--- config.mk ---
export PLATFORM = asap7
export DESIGN_NAME = pulse_period_meter
export DESIGN_NICKNAME = d
export VERILOG_FILES = /design/src/rtl/pulse_meter_pkg.sv /design/src/rtl/sig_sync_edge.sv /design/src/rtl/pulse_period_meter.sv
export SDC_FILE = /design/constraint.sdc
export NUM_CORES = 1
export LEC_CHECK = 0
export BUFFER_PORTS_ARGS = -buffer_cell BUFx3_ASAP7_75t_R
export CAP_MARGIN = 5
export CORE_UTILIZATION = 45
export CORNER = TC
export DETAILED_ROUTE_END_ITERATION = 10
export SLEW_MARGIN = 20
export SYNTH_ARGS = -nofsm -noshare
export SYNTH_HDL_FRONTEND = slang
export SYNTH_SLANG_ARGS = --single-unit
--- constraint.sdc ---
# times in ps, capacitances in fF
create_clock -name clk_100mhz -period 1560 [get_ports clk_100mhz]
set_clock_uncertainty 10 [all_clocks]
set_input_delay 312 -clock clk_100mhz [delete_from_list [all_inputs] [get_ports clk_100mhz]]
set_output_delay 312 -clock clk_100mhz [all_outputs]
set_load 0.5 [all_outputs]
--- src/rtl/pulse_meter_pkg.sv ---
// Shared definitions for the pulse period meter: FSM state encoding and
// parameter-derived sizing helpers.
package pulse_meter_pkg;

  typedef enum logic [1:0] {
    PM_IDLE = 2'd0,
    PM_HIGH = 2'd1,
    PM_LOW  = 2'd2
  } pm_state_e;

  localparam logic [1:0] ST_IDLE = PM_IDLE;
  localparam logic [1:0] ST_HIGH = PM_HIGH;
  localparam logic [1:0] ST_LOW  = PM_LOW;

  function automatic int avg_n(input int avg_log2);
    return 1 << avg_log2;
  endfunction

  // Accumulators carry AVG_LOG2 guard bits so a full average cannot overflow.
  function automatic int acc_width(input int cnt_w, input int avg_log2);
    return cnt_w + avg_log2;
  endfunction

endpackage

--- src/rtl/sig_sync_edge.sv ---
// Multi-flop synchronizer for an asynchronous input with rise/fall detect on
// the synchronized level.
module sig_sync_edge #(
  parameter int STAGES = 3
) (
  input  logic clk_100mhz,
  input  logic rst_n,
  input  logic d,
  output logic s,
  output logic rise,
  output logic fall
);

  logic [STAGES-1:0] sync_q;
  logic              s_q;

  // Chain resets high: a pulse already in progress at reset release is not
  // mistaken for a fresh rising edge.
  always_ff @(posedge clk_100mhz or negedge rst_n) begin
    if (!rst_n) begin
      sync_q <= '1;
      s_q    <= 1'b1;
    end else begin
      sync_q <= {sync_q[STAGES-2:0], d};
      s_q    <= sync_q[STAGES-1];
    end
  end

  assign s    = sync_q[STAGES-1];
  assign rise = s & ~s_q;
  assign fall = ~s & s_q;

endmodule

--- src/rtl/pulse_period_meter.sv ---
// Measures period and high time of a slow pulse input in clk_100mhz cycles,
// with optional averaging, timeout detection and a registered result stage.
module pulse_period_meter
  import pulse_meter_pkg::*;
#(
  parameter int CNT_W       = 32,
  parameter int AVG_LOG2    = 0,
  parameter int TIMEOUT     = 100000000,
  parameter int SYNC_STAGES = 3
) (
  input  logic             clk_100mhz,
  input  logic             rst_n,
  input  logic             sig_in,
  output logic [CNT_W-1:0] period,
  output logic [CNT_W-1:0] high_time,
  output logic             meas_valid,
  input  logic             meas_ready,
  output logic             timeout,
  output logic             overrun,
  output logic [1:0]       state_dbg
);

  localparam int ACC_W = acc_width(CNT_W, AVG_LOG2);
  localparam int N_W   = AVG_LOG2 + 1;
  localparam logic [N_W-1:0]   N_LAST = N_W'(avg_n(AVG_LOG2) - 1);
  localparam logic [CNT_W-1:0] TMO    = CNT_W'(TIMEOUT);

  // Handshake: a result transfers on any cycle where meas_valid and
  // meas_ready are both 1; meas_valid never drops without a transfer.

  logic             s, rise, fall;
  logic [1:0]       state;
  logic [CNT_W-1:0] cnt_p, cnt_h, cnt_p_inc, cnt_h_inc;
  logic [ACC_W-1:0] acc_p, acc_h, sum_p, sum_h, avg_p, avg_h;
  logic [N_W-1:0]   n;
  logic             tmo_hit, complete, last, load, accept;

  sig_sync_edge #(.STAGES(SYNC_STAGES)) u_sync (
    .clk_100mhz(clk_100mhz),
    .rst_n     (rst_n),
    .d         (sig_in),
    .s         (s),
    .rise      (rise),
    .fall      (fall)
  );

  always_comb begin
    cnt_p_inc = (&cnt_p) ? cnt_p : cnt_p + 1'b1;
    cnt_h_inc = (&cnt_h) ? cnt_h : cnt_h + 1'b1;
    tmo_hit   = (state != ST_IDLE) && (cnt_p_inc == TMO);
    complete  = (state == ST_LOW) && rise && !tmo_hit;
    last      = (n == N_LAST);
    load      = complete && last;
    accept    = meas_valid && meas_ready;
    sum_p     = acc_p + ACC_W'(cnt_p);
    sum_h     = acc_h + ACC_W'(cnt_h);
    avg_p     = sum_p >> AVG_LOG2;
    avg_h     = sum_h >> AVG_LOG2;
  end

  always_ff @(posedge clk_100mhz or negedge rst_n) begin
    if (!rst_n) begin
      state <= ST_IDLE;
      cnt_p <= '0;
      cnt_h <= '0;
      acc_p <= '0;
      acc_h <= '0;
      n     <= '0;
    end else if (tmo_hit) begin
      state <= ST_IDLE;
      cnt_p <= '0;
      cnt_h <= '0;
      acc_p <= '0;
      acc_h <= '0;
      n     <= '0;
    end else begin
      case (state)
        ST_IDLE: begin
          cnt_p <= '0;
          cnt_h <= '0;
          if (rise) begin
            state <= ST_HIGH;
            cnt_p <= CNT_W'(1);
            cnt_h <= CNT_W'(1);
          end
        end
        ST_HIGH: begin
          cnt_p <= cnt_p_inc;
          // The falling-edge cycle is already low, so it is not high time.
          if (fall) state <= ST_LOW;
          else      cnt_h <= cnt_h_inc;
        end
        ST_LOW: begin
          if (complete) begin
            state <= ST_HIGH;
            cnt_p <= CNT_W'(1);
            cnt_h <= CNT_W'(1);
            if (last) begin
              acc_p <= '0;
              acc_h <= '0;
              n     <= '0;
            end else begin
              acc_p <= sum_p;
              acc_h <= sum_h;
              n     <= n + 1'b1;
            end
          end else begin
            cnt_p <= cnt_p_inc;
          end
        end
        default: state <= ST_IDLE;
      endcase
    end
  end

  always_ff @(posedge clk_100mhz or negedge rst_n) begin
    if (!rst_n) begin
      period     <= '0;
      high_time  <= '0;
      meas_valid <= 1'b0;
      timeout    <= 1'b0;
      overrun    <= 1'b0;
    end else begin
      if (load) begin
        period     <= avg_p[CNT_W-1:0];
        high_time  <= avg_h[CNT_W-1:0];
        meas_valid <= 1'b1;
        timeout    <= 1'b0;
        if (meas_valid && !meas_ready) overrun <= 1'b1;
      end else if (accept) begin
        meas_valid <= 1'b0;
      end
      if (tmo_hit) timeout <= 1'b1;
    end
  end

  assign state_dbg = state;

endmodule

# Yosys cells after proc, flatten, opt, wreduce, memory -nomap -nowiden
# Index checks and enable logic that the tools add are counted.
# word_totals
reg_bits	202
out_inout_bits	69
elab_cells	83
# op_classes
add_sub_neg	5
eq_ne	8
muxes	31
bitwise_logic	5
n_reduce_logical	21
# ops
operator	n
32-bit two-way mux	15
32-bit one-hot mux with 3 select lines	2
32-bit by 1-bit adder with 32-bit output (second input constant)	2
32-bit adder	2
32-bit AND reduction	2
32-bit by 27-bit equality test with 1-bit output (second input constant)	1
3-bit inequality test (second input constant)	5
2-bit nonzero test	5
1-bit two-way mux	9
2-bit two-way mux	4
1-bit logical AND	6
2-bit one-hot mux with 3 select lines	1
2-bit AND reduction	2
4-bit AND reduction	1
4-bit nonzero test	1
1-bit NOT	3
3-bit AND reduction	1
1-bit AND	2
2-bit by 1-bit equality test with 1-bit output (second input constant)	1
2-bit equality test (second input constant)	1
1-bit logical NOT	2
2-bit logical NOT	1
1-bit adder (second input constant)	1

# Logic depth before layout (Yosys ltp)
# Gate-level depths: netlist of the first run.
# depth
ltp_word	9
ltp_mapped	16

# Modules after synthesis
# A second synthesis of the first run with hierarchy kept.
# unflattened
hier_cells	809
area_unflattened_um2	114.147
# by_module_without_submodules
mod	instances	cells_per_inst	area_each_um2	seq_area_each_um2
pulse_period_meter	1	799	112.179	50.418
sig_sync_edge	1	10	1.968	1.516

# Worst setup path after synthesis of the first run
# OpenSTA, ideal clock, no wires.
# synth_path
path_kind	reg2reg
start	register cnt_p[13]
end	register cnt_h[17]
setup_time_ps	27.5
arrival_time_ps	512.2
slack_ps	1010.3
path_stages_with_launch	13
period_less_slack_ps	549.7
cell_sequence	DFFASRHQNx1 OR4x1 OR5x1 OR4x1 XNOR2x1 OR5x1 OR5x1 OR3x1 BUFx6f BUFx6f BUFx6f AO21x1 AOI22x1
# synth_via
elab_chain_len	8
elab_cells_between_ends	13
cone_classes	add/sub: 1; eq/ne: 4; mux: 2; reduce/logical: 6
# synth_rtl
element	line	text
from (decl)	pulse_period_meter.sv:33	logic [CNT_W-1:0] cnt_p, cnt_h, cnt_p_inc, cnt_h_inc;
from (signal assigned)	pulse_period_meter.sv:88	cnt_p <= cnt_p_inc;
from (signal assigned)	pulse_period_meter.sv:108	cnt_p <= cnt_p_inc;
32-bit by 1-bit adder with 32-bit output / 32-bit AND reduction (equally long branches)	pulse_period_meter.sv:48	cnt_p_inc = (&cnt_p) ? cnt_p : cnt_p + 1'b1;
32-bit two-way mux *	pulse_period_meter.sv:48	
32-bit by 27-bit equality test with 1-bit output *	pulse_period_meter.sv:50	tmo_hit = (state != ST_IDLE) && (cnt_p_inc == TMO);
1-bit logical AND *	pulse_period_meter.sv:50	
1-bit logical NOT	pulse_period_meter.sv:51	complete = (state == ST_LOW) && rise && !tmo_hit;
1-bit logical AND	pulse_period_meter.sv:51	
3-bit inequality test (no source line)	-	
4-bit AND reduction (no source line)	-	
to (signal assigned)	pulse_period_meter.sv:91	else cnt_h <= cnt_h_inc;
to (decl)	pulse_period_meter.sv:33	
# Every way passes the cells marked *; elsewhere a longest branch is shown, timed or not.
# A chain may end at the register's enable or synchronous reset.

# Final worst setup path of the first run
# layout_path
start	register cnt_p[0]
end	register cnt_h[22]
# Same word-level chain as after synthesis.

==> reports/qor.csv, run 1 <==
metric,value,unit
status,"finished, final reports clean",
Main synth FF type,DFFASRHQNx1,
worst skew pair latency,88,ps
DP HPWL,1670,microns
GP Congestion,0.581,
register bit total from synthesis,137,
Critical R2R Launch,cnt_p[0],
Area Overhead vs Synth,14.4,%
clk sink count,137,
R2R cell count,11,
die height,18.0,microns
# Post-CTS Setup Buffers,0,
clk buf depth,2,
Yosys cell types,37,
M2 usage,21.4,%
post-synthesis xor/xnor area fraction,1.14,%
max-cap violations,0,
clk slew on worst S/H paths,16,ps
Rel. slew slack,28.2,%
Mapped Cells,821,
root buffer cell,BUFx4,
Reg-to-Reg End,cnt_h[22],
largest net degree at the start of global routing,84,
CP startpoint kind,flip-flop,
antenna fix cells,0,
drt drc,0,
# nets final,1002,
Crit Path Category,flip-flop to flip-flop,
WHS Endpoint,u_sync.sync_q[2],
row cnt,58,
DIE WIDTH,18.0,microns
synthesized area,115,sq um
"Non-Filler Cell Area, Final",131,sq um
post-route ant nets,0,
Num CTS Buffers,17,
placed cell area,126,sq um
Slew @ Worst Pin,230,ps
cts repair resizes,0,
hold violation total from the final report,0,
Final Critical Period,811,ps
post-synthesis compound-gate area fraction,26.6,%
largest family of logic cells by synthesized area,compound AO/OA/AOI/OAI gates,
total negative setup slack,0,ps
Final Setup Violations,0,
worst setup margin,749,ps
Post-CTS Hold Buffers,0,
synth warn,1,
leading area contributor after synthesis,DFFASRHQNx1,
Die Area,323,sq um
launch point of the worst hold path,u_sync.sync_q[1],
routed vias/inst,7.34,
PD cells,3090,nW/um^2
DR vias,8274,
total global-route track usage,9.36,%
Worst setup EP type,flip-flop,
Synth area leaders,"DFFASRHQNx1, AO21x1, OA21x2, INVx1, AO32x1",
grt M3 use,19.9,%
Adder-Cell Fraction of Synth Area,0,%
Hold Path Class,flip-flop to flip-flop,
CP max-delay cell,DFFASRHQNx1,
Initial Util,46.0,%
Worst EP required,1615,ps
crit path DAT,867,ps
Reg area,51.9,sq um
Async SR Flop Fraction,100,%
CTS tree,done,
pre-CTS setup slack,707,ps
biggest cell delay along the critical path,88,ps
First-pass DRT Iterations,4,
Util after Layout,52.6,%
IO Pins,73,
first-pass GRT wire length,3900,microns
CORE AREA,249,sq um
# port buffers,72,
initial DRC count,210,
drt total wl,2480,microns
"Cell Chain, Critical Path",OR3x1 -> OR3x1 -> OR3x1 -> NOR2x1 -> OR5x1 -> OR5x1 -> OR3x1 -> BUFx6f -> BUFx3 -> NAND2x2 -> OA211x2,
"Seq/Total Area, Yosys",45.3,%
Synth top area share,45.3,%
fill count,1371,
Max VDD drop,1040,uV
Slew Limit Fails,0,
most frequent cells in the layout,"DFFASRHQNx1, TIEHIx1, INVx1",
WL/cell,2.20,microns
crit path from,cnt_p[0],
post-synthesis simple-gate area fraction,17.8,%
total power,0.405,mW
busiest grt layer,M2,
Pleak,93.4,nW
crit share post-route,52.0,%
share of layout cells above drive strength 1,25.7,%
Hold Crit Depth,1,
crit path max fanout,83,
R2R setup slack,749,ps
vias in the first global route,7605,
area of the multi-input gates,52.2,sq um
H-tree depth,4,
"most used cell, CP",OR3x1,
RSZ-0062 raised after global routing,false,
Fmax,1230,MHz
"Avg Cell Area, Syn",0.140,sq um
M4 usage,2.05,%
grt total ovfl,0,
## report_power, final
group,internal (mW),switching [mW],total (mW)
registers,0.120,0.0139,0.134
logic,0.0917,0.0792,0.171
clock network,0.0567,0.0439,0.101
total,0.268,0.137,0.405
## flip-flops by register name, summed over array words and instances, names as in the netlist
| signal | cells |
|---|---|
| u_sync.s_q | 1 |
| period | 32 |
| state_dbg | 2 |
| high_time | 32 |
| timeout | 1 |
| cnt_h | 32 |
| overrun | 1 |
| meas_valid | 1 |
| cnt_p | 32 |
| u_sync.sync_q | 3 |
## final cells by class
cell class,count,share of cell area (%)
tap,116,2.58
clock buffer,23,3.18
timing repair buffer,81,5.59
clock inverter,9,0.588
multi-input combinational,498,39.8
tie,137,4.56
inverter,126,4.20
sequential,137,39.6
## metal layers
metal | part of all wire, % | routed length, microns
M5 | 2.4 | 59
M2 | 38 | 941
M4 | 7.6 | 189
M6 | 0 | 0
M3 | 52 | 1290
M7 | 0 | 0
## worst max path at each step
stage                           end  slack, ps  cells after the start
after floorplan           cnt_h[17]       1010                     12
after global placement    cnt_h[22]        711                     10
after detailed placement  cnt_h[22]        707                     10
after CTS                 cnt_h[22]        704                     10
after global routing      cnt_h[28]        716                     11
final                     cnt_h[22]        749                     11
## critical path: cells and delay by family, from the launching register on
family | cells | cell delay, ps
AND/OR/NAND/NOR | 8 | 510
flip-flops | 1 | 88
AO/OA/AOI/OAI | 1 | 43
buffers and inverters | 2 | 118
## kinds of logic after synthesis
family                 count (synthesis)
AO/OA/AOI/OAI                        273
XOR/XNOR                               8
buffers and inverters                185
flip-flops                           137
other                                  1
AND/OR/NAND/NOR                      217
## cells in the mapped netlist, types with 2 or more instances
cell type	instances
DFFASRHQNx1	137
INVx1	126
AO21x1	74
OA21x2	63
BUFx2	40
NOR2x1	37
OR2x2	37
OR3x1	34
AO32x1	28
OR4x1	26
AND2x2	21
AND3x1	20
AOI21x1	20
AO22x1	16
NAND2x1	16
OAI21x1	16
OAI22x1	14
OR5x1	12
AO221x1	11
AOI22x1	11
OA211x2	11
BUFx3	8
BUFx4f	6
NOR3x1	6
BUFx6f	5
XNOR2x2	5
AND4x1	4
AO21x2	3
AO31x2	2
AOI221x1	2
NAND2x2	2
OA22x2	2
XNOR2x1	2
## metrics by stage
stage | hold WS, ps | instances
2_1_floorplan | 36.6 | 957
4_1_cts | 32.8 | 1123
5_1_grt | 32.8 | 1127
6_report | 32.1 | 1127
3_5_place_dp | 37.9 | 1091
3_3_place_gp | 38.4 | 1091
(Power assumes the default switching activity.)
==> inputs of run 2 (changes only) <==
Settings changed: PLACE_DENSITY from default to 0.67.
Clock period 1560 ps to 660 ps, I/O delays scaled along.
==> reports/qor.csv, run 2 (synthesized netlist as in run 1, its figures left out) <==
metric,value,unit,change
hold violation total from the final report,0,,unchanged
crit share post-route,100,%,+48 points
largest net degree at the start of global routing,93,,+11%
antenna fix cells,0,,unchanged
crit path DAT,728,ps,-138 ps
Fmax,1510,MHz,+22%
Worst setup EP type,flip-flop,,
# nets final,1011,,+0.90%
area of the multi-input gates,52.2,sq um,unchanged
DP HPWL,1680,microns,+0.76%
vias in the first global route,7513,,-1.2%
R2R cell count,10,,-1
pre-CTS setup slack,39.6,ps,-667 ps
Die Area,323,sq um,unchanged
CTS tree,done,,
placed cell area,127,sq um,+1.0%
status,"finished, violations left",,
Post-CTS Hold Buffers,0,,unchanged
Max VDD drop,2660,uV,+160%
Crit Path Category,flip-flop to flip-flop,,
first-pass GRT wire length,3840,microns,-1.5%
IO Pins,73,,unchanged
Num CTS Buffers,17,,unchanged
R2R setup slack,-3,ps,-752 ps
drt drc,0,,unchanged
Worst EP required,725,ps,-890 ps
Worst setup endpoint,cnt_p[16],,
clk sink count,137,,unchanged
Initial Util,46.0,%,unchanged
fill count,1372,,+0.073%
Final Setup Violations,2,,+2
root buffer cell,BUFx4,,
clk buf depth,2,,unchanged
Reg-to-Reg End,cnt_p[16],,
drt total wl,2420,microns,-2.5%
Slew @ Worst Pin,178,ps,-52.1 ps
H-tree depth,4,,unchanged
row cnt,58,,unchanged
crit path max fanout,92,,+11%
die height,18.0,microns,unchanged
RSZ-0062 raised after global routing,false,,
total global-route track usage,9.10,%,-0.26 points
First-pass DRT Iterations,4,,unchanged
most frequent cells in the layout,"DFFASRHQNx1, TIEHIx1, INVx1",,
hold slack,33.6,ps,+1.45 ps
failing checks,negative setup slack,,
total negative setup slack,-5.01,ps,-5.01 ps
# Post-CTS Setup Buffers,0,,unchanged
cts repair resizes,0,,unchanged
Hold Path Class,flip-flop to flip-flop,,
post-route ant nets,0,,unchanged
DIE WIDTH,18.0,microns,unchanged
Area Overhead vs Synth,15.4,%,
worst setup margin,-3.03,ps,-752 ps
Critical R2R Launch,cnt_p[4],,
CP startpoint kind,flip-flop,,
# port buffers,72,,unchanged
Reg area,51.9,sq um,unchanged
grt total ovfl,0,,unchanged
worst skew pair latency,86,ps,-2 ps
Pleak,94.8,nW,+1.5%
CORE AREA,249,sq um,unchanged
Rel. slew slack,44.4,%,+16 points
Final Critical Period,663,ps,-148 ps
total power,0.958,mW,+140%
WL/cell,2.13,microns,-3.2%
clk slew on worst S/H paths,16,ps,about the same
initial DRC count,275,,+31%
Slew Limit Fails,0,,unchanged
"Non-Filler Cell Area, Final",132,sq um,+0.86%
share of layout cells above drive strength 1,26.4,%,+0.66 points
routed vias/inst,7.34,,about the same
PD cells,7240,nW/um^2,+130%
crit path from,cnt_p[4],,
GP Congestion,0.582,,+0.21%
DR vias,8334,,+0.73%
max-cap violations,0,,unchanged
-- run 2: cell count changes in the layout (fill, tap and decap cells not counted), sizes merged --
cell / change
BUF: +6
CKINVDC: +2
INV: +1
-- run 2: routing by layer --
layer	track usage, %	wire length [microns]	up-vias
M5	2.03	49	0
M4	1.82	198	76
M2	21.1	898	4682
M3	19.4	1270	485
M6	0	0	0
M1	-	-	3091
M7	0	0	-
-- run 2: metrics by stage --
stage / util, % / cells
after detailed placement: 50.9 / 1104
after CTS: 53.1 / 1136
after global routing: 53.1 / 1136
after global placement: 50.9 / 1104
after floorplan: - / 957
final: 53.1 / 1136
-- run 2: final cells by class --
class / count / area share (%)
clock inverters: 12 / 1.12
repair buffers: 90 / 6.09
inverters: 126 / 4.16
tie cells: 137 / 4.52
flip-flops and latches: 137 / 39.2
multi-input cells: 498 / 39.4
clock buffers: 20 / 2.91
well taps: 116 / 2.55
-- run 2: worst min-delay path by stage --
stage                                 from                to  cells after the start
after floorplan           u_sync.sync_q[0]  u_sync.sync_q[1]                      1
after global placement    u_sync.sync_q[0]  u_sync.sync_q[1]                      1
after detailed placement  u_sync.sync_q[1]  u_sync.sync_q[2]                      1
after CTS                 u_sync.sync_q[1]  u_sync.sync_q[2]                      1
after global routing                sig_in  u_sync.sync_q[0]                      1
final                     u_sync.sync_q[1]  u_sync.sync_q[2]                      1
-- run 2: power by group --
group / leakage (nW) / internal [mW] / switching, mW
combinational: 66.2 / 0.219 / 0.190
sequential: 21.6 / 0.283 / 0.0311
clock: 6.97 / 0.129 / 0.107
total: 94.8 / 0.630 / 0.328
-- run 2: worst max-delay path, cell delays in order, from the launching register on --
cell	delay, ps
DFFASRHQNx1	83
OR3x1	58
OR3x1	66
OR4x1	61
XNOR2x1	29
OR5x1	49
OR5x1	58
OR3x1	42
BUFx10	36
NAND2x2	85
OAI22x1	24
==> inputs of run 3 (changes only) <==
Settings changed: CAP_MARGIN 5 to 20, MAX_ROUTING_LAYER from default to M5.
==> reports/qor.csv, run 3 (synthesized netlist as in run 1, its figures left out) <==
metric,value,unit,change
hold violation total from the final report,0,,unchanged
total negative setup slack,0,ps,+5.01 ps
RSZ-0062 raised after global routing,false,,
drt drc,0,,unchanged
# nets final,1011,,unchanged
cts repair resizes,0,,unchanged
crit share post-route,97.0,%,-3.5 points
Worst EP required,714,ps,-11 ps
largest net degree at the start of global routing,93,,unchanged
share of layout cells above drive strength 1,26.4,%,unchanged
row cnt,58,,unchanged
crit path max fanout,92,,unchanged
Hold Crit Depth,1,,unchanged
routed vias/inst,7.33,,about the same
Hold Path Class,flip-flop to flip-flop,,
DR vias,8326,,-0.096%
Initial Util,46.0,%,unchanged
Slew Limit Fails,0,,unchanged
DP HPWL,1690,microns,+0.67%
# port buffers,72,,unchanged
WL/cell,2.14,microns,+0.70%
status,"finished, final reports clean",,
first-pass GRT wire length,3880,microns,+0.88%
Die Area,323,sq um,unchanged
clk sink count,137,,unchanged
die height,18.0,microns,unchanged
area of the multi-input gates,52.2,sq um,unchanged
Max VDD drop,2480,uV,-6.8%
Final Critical Period,640,ps,-23.2 ps
grt total ovfl,0,,unchanged
drt total wl,2430,microns,+0.70%
clk buf depth,2,,unchanged
Area Overhead vs Synth,15.5,%,about the same
First-pass DRT Iterations,4,,unchanged
GP Congestion,0.629,,+8.1%
max-cap violations,0,,unchanged
WL M2,907,microns,+1.0%
CORE AREA,249,sq um,unchanged
antenna fix cells,0,,unchanged
PD cells,7330,nW/um^2,+1.3%
initial DRC count,334,,+21%
clk slew on worst S/H paths,16,ps,about the same
Worst setup EP type,flip-flop,,
post-route ant nets,0,,unchanged
Post-CTS Hold Buffers,0,,unchanged
R2R cell count,10,,unchanged
most frequent cells in the layout,"DFFASRHQNx1, TIEHIx1, INVx1",,
CP startpoint kind,flip-flop,,
total global-route track usage,12.0,%,+2.9 points
CTS tree,done,,
DR WL M4,197,microns,-0.51%
worst setup margin,20.1,ps,+23.2 ps
Crit Path Category,flip-flop to flip-flop,,
# Post-CTS Setup Buffers,0,,unchanged
root buffer cell,BUFx4,,
M3 WL,1270,microns,+0.16%
H-tree depth,4,,unchanged
vias in the first global route,7541,,+0.37%
Rel. slew slack,35.1,%,-9.3 points
DIE WIDTH,18.0,microns,unchanged
pre-CTS setup slack,42.0,ps,+2.38 ps
IO Pins,73,,unchanged
crit path DAT,694,ps,-34 ps
Reg area,51.9,sq um,unchanged
Final Setup Violations,0,,-2
Num CTS Buffers,17,,unchanged
worst skew pair latency,85,ps,about the same
fill count,1348,,-1.7%
Fmax,1560,MHz,+3.6%
Pleak,95.4,nW,+0.58%
Slew @ Worst Pin,208,ps,+29.8 ps
-- run 3: cell types whose count changed in the layout (fill, tap and decap cells not counted) --
| cell | delta |
|---|---|
| INVx3 | -3 |
| CKINVDCx5p33 | -1 |
| BUFx10 | +2 |
| INVx6 | +2 |
-- run 3: cell type report --
class | instances | share of cell area [%]
Inverter | 126 | 4.16
Clock inverter | 10 | 0.891
Sequential cell | 137 | 39.2
Tie cell | 137 | 4.52
Clock buffer | 22 | 3.21
Tap cell | 116 | 2.55
Timing Repair Buffer | 90 | 6.08
Multi-Input combinational cell | 498 | 39.4
-- run 3: path summary, 6_finish.rpt --
path,startpoint,end,slack (ps)
max in group asynchronous,rst_n,cnt_p[20],420
worst min-delay path,u_sync.sync_q[1],u_sync.sync_q[2],32
worst max register to register,cnt_p[4],cnt_h[22],20
worst min register to register,u_sync.sync_q[1],u_sync.sync_q[2],32
min in group asynchronous,rst_n,high_time[10],51
worst max-delay path,cnt_p[4],cnt_h[22],20
-- run 3: per-layer routing --
metal	part of all wire (%)	GRT usage (%)	up-vias
M7	0	-	-
M6	0	-	0
M5	2.3	2.28	0
M4	8.1	1.80	72
M3	52	19.4	464
M2	37	21.4	4700
M1	-	-	3090
-- run 3: where the power goes --
group | switching [mW] | total (mW) | leakage [nW] | internal, mW
sequential | 0.0311 | 0.314 | 21.6 | 0.283
combinational | 0.189 | 0.408 | 66.2 | 0.219
clock | 0.109 | 0.250 | 7.52 | 0.141
total | 0.330 | 0.972 | 95.4 | 0.642
-- run 3: per-stage QoR --
| step | instances | utilization [%] | power, mW | hold slack [ps] | cell area, sq um |
|---|---|---|---|---|---|
| after floorplan | 957 | - | 0.608 | 36.6 | 121 |
| after global placement | 1104 | 50.9 | 0.728 | 37.1 | 127 |
| after detailed placement | 1104 | 50.9 | 0.731 | 37.6 | 127 |
| after CTS | 1136 | 53.1 | 0.979 | 33.1 | 133 |
| after global routing | 1136 | 53.1 | 1.01 | 31.1 | 133 |
| final | 1136 | 53.1 | 0.972 | 32.0 | 133 |
-- run 3: worst max-delay path: stages (launching register included) --
cell         delay [ps]
DFFASRHQNx1          83
OR3x1                58
OR3x1                66
OR4x1                60
NOR2x1               30
XNOR2x2              41
OR5x1                65
OR3x1                42
BUFx10               42
NAND2x2              60
OA211x2              40
